$ cat src/rtl/register_file_mp_if.sv
// Register-file port bundle: read addr/data/busy, write ports and scoreboard claim.
// master = decode/writeback side, slave = register file.
interface register_file_mp_if #(
   parameter int XLEN   = 32,
   parameter int NREGS  = 32,
   parameter int NUM_RD = 2,
   parameter int NUM_WR = 1
);
   localparam int AW = $clog2(NREGS);

   logic [NUM_RD*AW-1:0]   rd_addr;
   logic [NUM_RD*XLEN-1:0] rd_data;
   logic [NUM_RD-1:0]      rd_busy;
   logic [NUM_WR-1:0]      wr_en;
   logic [NUM_WR*AW-1:0]   wr_addr;
   logic [NUM_WR*XLEN-1:0] wr_data;
   logic                   claim_en;
   logic [AW-1:0]          claim_addr;
   logic [NREGS-1:0]       busy_vec;

   modport master (
      output rd_addr, wr_en, wr_addr, wr_data, claim_en, claim_addr,
      input  rd_data, rd_busy, busy_vec
   );

   modport slave (
      input  rd_addr, wr_en, wr_addr, wr_data, claim_en, claim_addr,
      output rd_data, rd_busy, busy_vec
   );
endinterface

$ cat src/rtl/register_file_mp.sv
// Multi-port register file + busy scoreboard; zero-latency reads, writes/claims land on the clock edge, no back-pressure.
// Optional REGFILE_BYPASS_EN forwards same-cycle write data (and busy release) to the read ports.
module register_file_mp #(
   parameter int XLEN      = 32,
   parameter int NREGS     = 32,
   parameter int NUM_RD    = 2,
   parameter int NUM_WR    = 1,
   parameter int ZERO_REG0 = 1
) (
   input  logic                clock,
   input  logic                reset_n,
   register_file_mp_if.slave   bus
);
   localparam int AW     = $clog2(NREGS);
   localparam bit P_ZERO = (ZERO_REG0 != 0);

   logic [XLEN-1:0]        r_mem [NREGS];
   logic [NREGS-1:0]       r_busy;
   logic [NREGS-1:0]       w_busy_nxt;
   logic [NUM_RD*XLEN-1:0] w_rd_data;
   logic [NUM_RD-1:0]      w_rd_busy;
   logic [AW-1:0]          w_addr;
   logic [AW-1:0]          w_waddr;
   logic [XLEN-1:0]        w_data;
   logic                   w_busy;
`ifdef REGFILE_BYPASS_EN
   logic                   w_hit;
`endif

   // Later ports assign last, so the highest-indexed port wins a collision.
   always_ff @(posedge clock or negedge reset_n) begin
      if (!reset_n) begin
         for (int r = 0; r < NREGS; r++) begin
            r_mem[r] <= '0;
         end
      end else begin
         for (int j = 0; j < NUM_WR; j++) begin
            if (bus.wr_en[j] && !(P_ZERO && (bus.wr_addr[j*AW +: AW] == '0))) begin
               r_mem[bus.wr_addr[j*AW +: AW]] <= bus.wr_data[j*XLEN +: XLEN];
            end
         end
      end
   end

   // Claim is applied after the clears so a same-cycle claim keeps the register busy.
   always_comb begin
      w_busy_nxt = r_busy;
      w_waddr    = '0;
      for (int j = 0; j < NUM_WR; j++) begin
         w_waddr = bus.wr_addr[j*AW +: AW];
         if (bus.wr_en[j]) begin
            w_busy_nxt[w_waddr] = 1'b0;
         end
      end
      if (bus.claim_en) begin
         w_busy_nxt[bus.claim_addr] = 1'b1;
      end
      if (P_ZERO) begin
         w_busy_nxt[0] = 1'b0;
      end
   end

   always_ff @(posedge clock or negedge reset_n) begin
      if (!reset_n) begin
         r_busy <= '0;
      end else begin
         r_busy <= w_busy_nxt;
      end
   end

   always_comb begin
      w_rd_data = '0;
      w_rd_busy = '0;
      w_addr    = '0;
      w_data    = '0;
      w_busy    = 1'b0;
`ifdef REGFILE_BYPASS_EN
      w_hit     = 1'b0;
`endif
      for (int i = 0; i < NUM_RD; i++) begin
         w_addr = bus.rd_addr[i*AW +: AW];
         w_data = r_mem[w_addr];
         w_busy = r_busy[w_addr];
`ifdef REGFILE_BYPASS_EN
         w_hit  = 1'b0;
         for (int j = 0; j < NUM_WR; j++) begin
            if (bus.wr_en[j] && (bus.wr_addr[j*AW +: AW] == w_addr)) begin
               w_hit  = 1'b1;
               w_data = bus.wr_data[j*XLEN +: XLEN];
            end
         end
         if (w_hit && !(bus.claim_en && (bus.claim_addr == w_addr))) begin
            w_busy = 1'b0;
         end
`endif
         // Gating on reset_n keeps forwarded data from leaking out while reset is held.
         if ((P_ZERO && (w_addr == '0)) || !reset_n) begin
            w_data = '0;
            w_busy = 1'b0;
         end
         w_rd_data[i*XLEN +: XLEN] = w_data;
         w_rd_busy[i]              = w_busy;
      end
   end

   assign bus.rd_data  = w_rd_data;
   assign bus.rd_busy  = w_rd_busy;
   assign bus.busy_vec = r_busy;

endmodule

$ cat src/flat_wrapper.sv
// flat-port wrapper written by rule: the top's interface ports become plain ports
module register_file_mp_flat 
#(
   parameter int XLEN      = 32,
   parameter int NREGS     = 32,
   parameter int NUM_RD    = 2,
   parameter int NUM_WR    = 1,
   parameter int ZERO_REG0 = 1
)
  (clock, reset_n, bus_rd_addr, bus_wr_en, bus_wr_addr, bus_wr_data, bus_claim_en, bus_claim_addr, bus_rd_data, bus_rd_busy, bus_busy_vec);
  register_file_mp_if #(.XLEN(XLEN), .NREGS(NREGS), .NUM_RD(NUM_RD), .NUM_WR(NUM_WR)) bus_i ();
  input  logic clock;
  input  logic reset_n;
  input wire logic [$bits(bus_i.rd_addr)-1:0] bus_rd_addr;
  input wire logic [$bits(bus_i.wr_en)-1:0] bus_wr_en;
  input wire logic [$bits(bus_i.wr_addr)-1:0] bus_wr_addr;
  input wire logic [$bits(bus_i.wr_data)-1:0] bus_wr_data;
  input wire logic [$bits(bus_i.claim_en)-1:0] bus_claim_en;
  input wire logic [$bits(bus_i.claim_addr)-1:0] bus_claim_addr;
  output wire logic [$bits(bus_i.rd_data)-1:0] bus_rd_data;
  output wire logic [$bits(bus_i.rd_busy)-1:0] bus_rd_busy;
  output wire logic [$bits(bus_i.busy_vec)-1:0] bus_busy_vec;
  assign bus_i.rd_addr = bus_rd_addr;
  assign bus_i.wr_en = bus_wr_en;
  assign bus_i.wr_addr = bus_wr_addr;
  assign bus_i.wr_data = bus_wr_data;
  assign bus_i.claim_en = bus_claim_en;
  assign bus_i.claim_addr = bus_claim_addr;
  assign bus_rd_data = bus_i.rd_data;
  assign bus_rd_busy = bus_i.rd_busy;
  assign bus_busy_vec = bus_i.busy_vec;
  register_file_mp #(.XLEN(XLEN), .NREGS(NREGS), .NUM_RD(NUM_RD), .NUM_WR(NUM_WR), .ZERO_REG0(ZERO_REG0)) u_core (.clock(clock), .reset_n(reset_n), .bus(bus_i));
endmodule
$ cat config.mk
export PLATFORM = asap7
export DESIGN_NAME = register_file_mp_flat
export DESIGN_NICKNAME = d
export VERILOG_FILES = /design/src/rtl/register_file_mp_if.sv /design/src/rtl/register_file_mp.sv /design/src/flat_wrapper.sv
export SDC_FILE = /design/constraint.sdc
export NUM_CORES = 2
export LEC_CHECK = 0
export ABC_AREA = 1
export BUFFER_PORTS_ARGS = -buffer_cell BUFx2_ASAP7_75t_R
export CORE_UTILIZATION = 65
export CORNER = WC
export CTS_BUF_LIST = BUFx8_ASAP7_75t_R
export DETAILED_ROUTE_END_ITERATION = 16
export HOLD_SLACK_MARGIN = 8.0
export PLACE_DENSITY = 0.91
export SYNTH_ARGS = -nofsm -noshare
export SYNTH_HDL_FRONTEND = slang
export SYNTH_SLANG_ARGS = --single-unit
$ cat constraint.sdc
# times in ps, capacitances in fF
create_clock -name clock -period 1000 [get_ports clock]
set_clock_uncertainty 20 [all_clocks]
set_input_delay 100 -clock clock [delete_from_list [all_inputs] [get_ports clock]]
set_output_delay 100 -clock clock [all_outputs]
set_load 3 [all_outputs]
Word-level counts from Yosys, hierarchy flattened
Cells that the tools add are included.
{"block": "op_classes", "n_lt_le_gt_ge": 10, "n_mux": 23, "bitwise": 6, "n_reduce_logical": 11}
{"op": "$bwmux W1024", "n": 1}
{"op": "$bmux W32 S5", "n": 2}
{"op": "$mux W32", "n": 9}
{"op": "$demux W32 S5", "n": 1}
{"op": "$and A32 B32 Y32", "n": 1}
{"op": "$not A32 Y32", "n": 1}
{"op": "$or A32 B32 Y32", "n": 1}
{"op": "$lt A5 B6 Y1 const B", "n": 4}
{"op": "$ge A6 B6 Y1 const B", "n": 3}
{"op": "$not A5 Y6", "n": 3}
{"op": "$logic_not A5 Y1", "n": 3}
{"op": "$bmux W1 S5", "n": 2}
{"op": "$demux W1 S5", "n": 2}
{"op": "$ge A5 B1 Y1 const B", "n": 2}
{"op": "$lt A6 B1 Y1 const B", "n": 1}
{"op": "$mux W1", "n": 6}
{"op": "$logic_and A1 B1 Y1", "n": 4}
{"op": "$logic_not A1 Y1", "n": 2}
{"op": "$logic_or A1 B1 Y1", "n": 2}
{"block": "word_totals", "reg_bits": 1055, "output_inout_bits": 98}

Logic depth before layout (Yosys ltp)
{"block": "depth", "ltp_word": 9, "depth_mapped": 11}

Worst setup path after synthesis
OpenSTA, ideal clock, no wires.
{"block": "synth_path", "path_type": "input -> output", "from": "input port bus_rd_addr[5]", "to": "output port bus_rd_busy[1]", "arrival_time_ps": 395.9, "required_ps": 880.0, "path_slack_ps": 484.1, "stages": 10, "path_cell_list": "BUFx6f BUFx12f NAND2x1 BUFx2 NOR2x1 OAI21x1 AOI21x1 NOR2x1 AOI21x1 BUFx2"}
{"block": "synth_via", "elab_chain_len": 3, "elab_cells_between_ends": 5, "cone_classes": "mux: 3; reduce/logical: 2"}
{"item": "start, declared", "line_no": "flat_wrapper.sv:14", "source": "input wire logic [$bits(bus_i.rd_addr)-1:0] bus_rd_addr;"}
{"item": "$bmux W1 S5 or $logic_not A5 Y1 (tied branches)", "line_no": "register_file_mp.sv:83, register_file_mp.sv:97"}
{"item": "$mux W1 (implied by the code) or $logic_or A1 B1 Y1 (tied branches)", "line_no": "register_file_mp.sv:83, register_file_mp.sv:97"}
{"item": "$mux W1 (*)", "line_no": "register_file_mp.sv:97", "source": "if ((P_ZERO && (w_addr == '0)) || !reset_n) begin"}
{"item": "end, declared", "line_no": "flat_wrapper.sv:21", "source": "output wire logic [$bits(bus_i.rd_busy)-1:0] bus_rd_busy;"}
Every way passes the cells marked *; elsewhere a longest branch is shown, timed or not. The select of a mux whose other input is x is not followed.

Worst setup path after layout
{"block": "layout_path", "from": "input port bus_rd_addr[1]", "to": "output port bus_rd_data[0]"}
{"block": "layout_via", "elab_chain_len": 5, "elab_cells_between_ends": 7, "cone_classes": "mux: 4; bitwise: 1; reduce/logical: 2"}
{"item": "$not A5 Y6 (implied by the code)", "line_no": "register_file_mp.sv:82", "source": "w_data = r_mem[w_addr];"}
{"item": "$bmux W32 S5", "line_no": "register_file_mp.sv:82"}
{"item": "$mux W32 (implied by the code) (2 in a row)", "line_no": "register_file_mp.sv:82"}
{"item": "$mux W32 (*)", "line_no": "register_file_mp.sv:97"}
{"item": "end, declared", "line_no": "flat_wrapper.sv:20", "source": "output wire logic [$bits(bus_i.rd_data)-1:0] bus_rd_data;"}
Marks and branches as above.

==> flow_metrics.tcl <==
set metrics [dict create \
    highest_layer "M7" \
    status "completed" \
    cts_inserted_buffers 121 \
    rsz0062_at_grt "no" \
    io_buffers 152 \
    p_comb_share_pct 34.1 \
    ys.warnings.count 1 \
    layout_commonest_cell "NOR2x1" \
    layout_common_cells "NOR2x1 (1527), NAND2x1 (1127), DFFASRHQNx1 (1023), TIEHIx1 (1023), AO21x1 (877)" \
    utilization_pct 69.05 \
    hold_viol 0 \
    drt-m2-wl_um 7137 \
    initialDrtViolationCount 2383 \
    finalSetupViolCount 0 \
    antenna_cells 0 \
    synthCells 8595 \
    drive_gt1_share_pct 13.15 \
    gp_congestion 0.6139 \
    multi_input_area_um2 591.4 \
    synth_cell_type_count 28 \
    cp_max_fo 53 \
    slew_headroom_pct 6.239 \
    die_h_um 42.77 \
    routedWlPerCell_um 2.978 \
    die_w_um 42.77 \
    wl_m3_um 14560 \
    area_growth_pct 5.359 \
    synth_top_area_share_pct 35.89 \
    nets 9500 \
    report.final.slew_viol_count 0 \
    synth_area_leader_cell "DFFASRHQNx1" \
    synth_area_um2 1081 \
    finalNonFillerCells 9904 \
    post-route-min-period_ps 862.9 \
    maxCapViolations 0 \
    cts_tree "done" \
    finalCritPeriodShare_pct 86.29 \
    fp.coreArea_um2 1649 \
    cp.arrival_ps 743 \
    nFillCells 7523 \
    vias 82430 \
    intPower_w 0.001816 \
    grt_pass1_wl_um 43290 \
    initial_utilization_pct 65.53 \
    cts_sinks 1023 \
    swShare_pct 36.31 \
    crit_path_end_kind "output port" \
    p_per_area_nw_per_um2 2519 \
    tightest_slew_ps 300.0 \
    clkPwrFrac_pct 26.1 \
    seq_power_share_pct 39.8 \
    dieArea_um2 1830 \
    synth_seq_cells 1023 \
    setup_tns_ps 0 \
    synthTopCellsByArea "DFFASRHQNx1 (36%), NOR2x1 (12%), OAI21x1 (9.2%), NAND2x1 (9.1%), AOI21x1 (9.0%)" \
    grt_pass1_vias 73220 \
    path_class "in -> out" \
    place_hpwl_um 18150 \
    clkSlewWorstSetupHoldPaths_ps 24 \
    p_leak_nw 10520 \
    ant_nets 0 \
    row_count 150 \
    yosysSeqAreaShare_pct 35.89 \
    vdd_drop_max_uv 1332 \
    first_pass_iters 6 \
    via_per_inst 8.323 \
    grt_max_degree 86 \
    totalWireLength_um 29500 \
    synth_ff_type "DFFASRHQNx1" \
    worstSkewPairLatency_ps 153 \
    ctsHtreeMaxLevel 3 \
    async_flop_share_pct 100.0 \
    syn_area_per_cell_um2 0.1257 \
    drc_errors 0 \
    globalRouteTotalUtil_pct 18.96 \
    boundaryPins 154 \
    postCtsSetupBuffers 0 \
    grt_overflow_total 0 \
    cts_max_path_buffers 3 \
    fmax_mhz 1159 \
    worstPathRequired_ps 880 \
    register_area_um2 387.8 \
    crit_path_start_kind "input pin" \
    place_inst 9625 \
    p_sw_w 0.001041 \
    route.m4.wl_um 6568 \
    hp-class "in -> reg" \
    clockRootBuffer "BUFx8" \
]
-- cell families (layout without fill, tap and decap cells) --
logic type      Yosys count  count (layout)  share of synthesized area (%)
simple gates           3174            3174                          26.39
buf+inv                1531            1442                          9.384
compound gates         2865            2865                          28.33
flops                  1023            1023                          35.89
other cells               2            1024                       0.008095
-- power by group through the flow --
stage          logic (W)  clock network (W)  registers, W
2_1_floorplan   0.000834                  0       0.00114
3_3_place_gp    0.000934                  0       0.00115
3_5_place_dp    0.000951                  0       0.00116
4_1_cts         0.000961           0.000738       0.00114
5_1_grt          0.00101           0.000772       0.00115
6_report        0.000978           0.000748       0.00114
-- worst paths after layout --
check,from,endpoint,slack (ps),cells after the start
worst max-delay path,bus_rd_addr[1],bus_rd_data[0],137,10
worst min-delay path,bus_wr_data[17],u_core.r_mem[593]$_DFFE_PN0P_,20,3
worst max register to register,u_core.r_mem[709]$_DFFE_PN0P_,u_core.r_mem[709]$_DFFE_PN0P_,763,2
worst min register to register,u_core.r_mem[901]$_DFFE_PN0P_,u_core.r_mem[901]$_DFFE_PN0P_,88,2
max in group asynchronous,reset_n,u_core.r_mem[725]$_DFFE_PN0P_,483,5
min in group asynchronous,reset_n,u_core.r_mem[135]$_DFFE_PN0P_,22,3
-- critical path: stages --
cell and delay, ps:
BUFx4 78, INVx13 71, NAND2x1 54, BUFx3 127
NOR2x1 52, OAI21x1 32, AOI21x1 26, NOR2x1 27
AOI21x1 35, BUFx2 58
-- layout make-up --
type	instances	area share [%]
multi-input cells	6039	51.94
flip-flops and latches	1023	34.06
tie cells	1024	3.934
repair buffers	452	3.474
inverters	783	3.096
clock buffers	149	2.290
well taps	376	0.9630
clock inverters	58	0.2433
-- metal layers --
layer / track usage [%] / vias to the layer above
M6: 0.04356 / 4
M7: 0.09910 / -
M2: 40.78 / 44080
M1: - / 28060
M3: 39.45 / 9267
M4: 8.063 / 976
M5: 4.758 / 40
-- per-stage QoR --
stage / power (W) / hold slack [ps] / instance area, um^2 / worst slack (ps)
floorplan: 0.001975 / 51.75 / 1125 / 484.1
global placement: 0.002085 / 86.72 / 1104 / 185.2
detailed placement: 0.002107 / 87.09 / 1104 / 184.2
CTS: 0.002839 / 8.790 / 1138 / 183.2
global route: 0.002937 / 8.163 / 1139 / 136.1
finish: 0.002868 / 20.05 / 1139 / 137.1
-- synth_stat cells, types with 2 or more instances --
cell type    number
NOR2x1         1527
NAND2x1        1127
DFFASRHQNx1    1023
AO21x1          877
OAI21x1         857
AOI21x1         837
INVx1           777
AND2x2          372
BUFx2           359
OA21x2          249
BUFx3           231
NAND3x1         102
BUFx4f           66
AND3x1           43
BUFx6f           43
AO22x1           29
BUFx5            24
BUFx4            17
AOI211x1         10
BUFx12f           8
AOI22x1           6
INVx2             2
INVx3             2
INVx4             2
NOR2x2            2
-- timing repair --
item | 4_1_cts | 5_1_grt
endpoints found under the hold margin | 341 | 7
hold buffers | 70 | 2
endpoints found under the setup margin | 0 | 0
-- registers in the layout, summed over array words and instances (netlist names) --
name	count
u_core.bus.busy_vec	31
u_core.r_mem	992
Power figures use the tool's default switching activity.
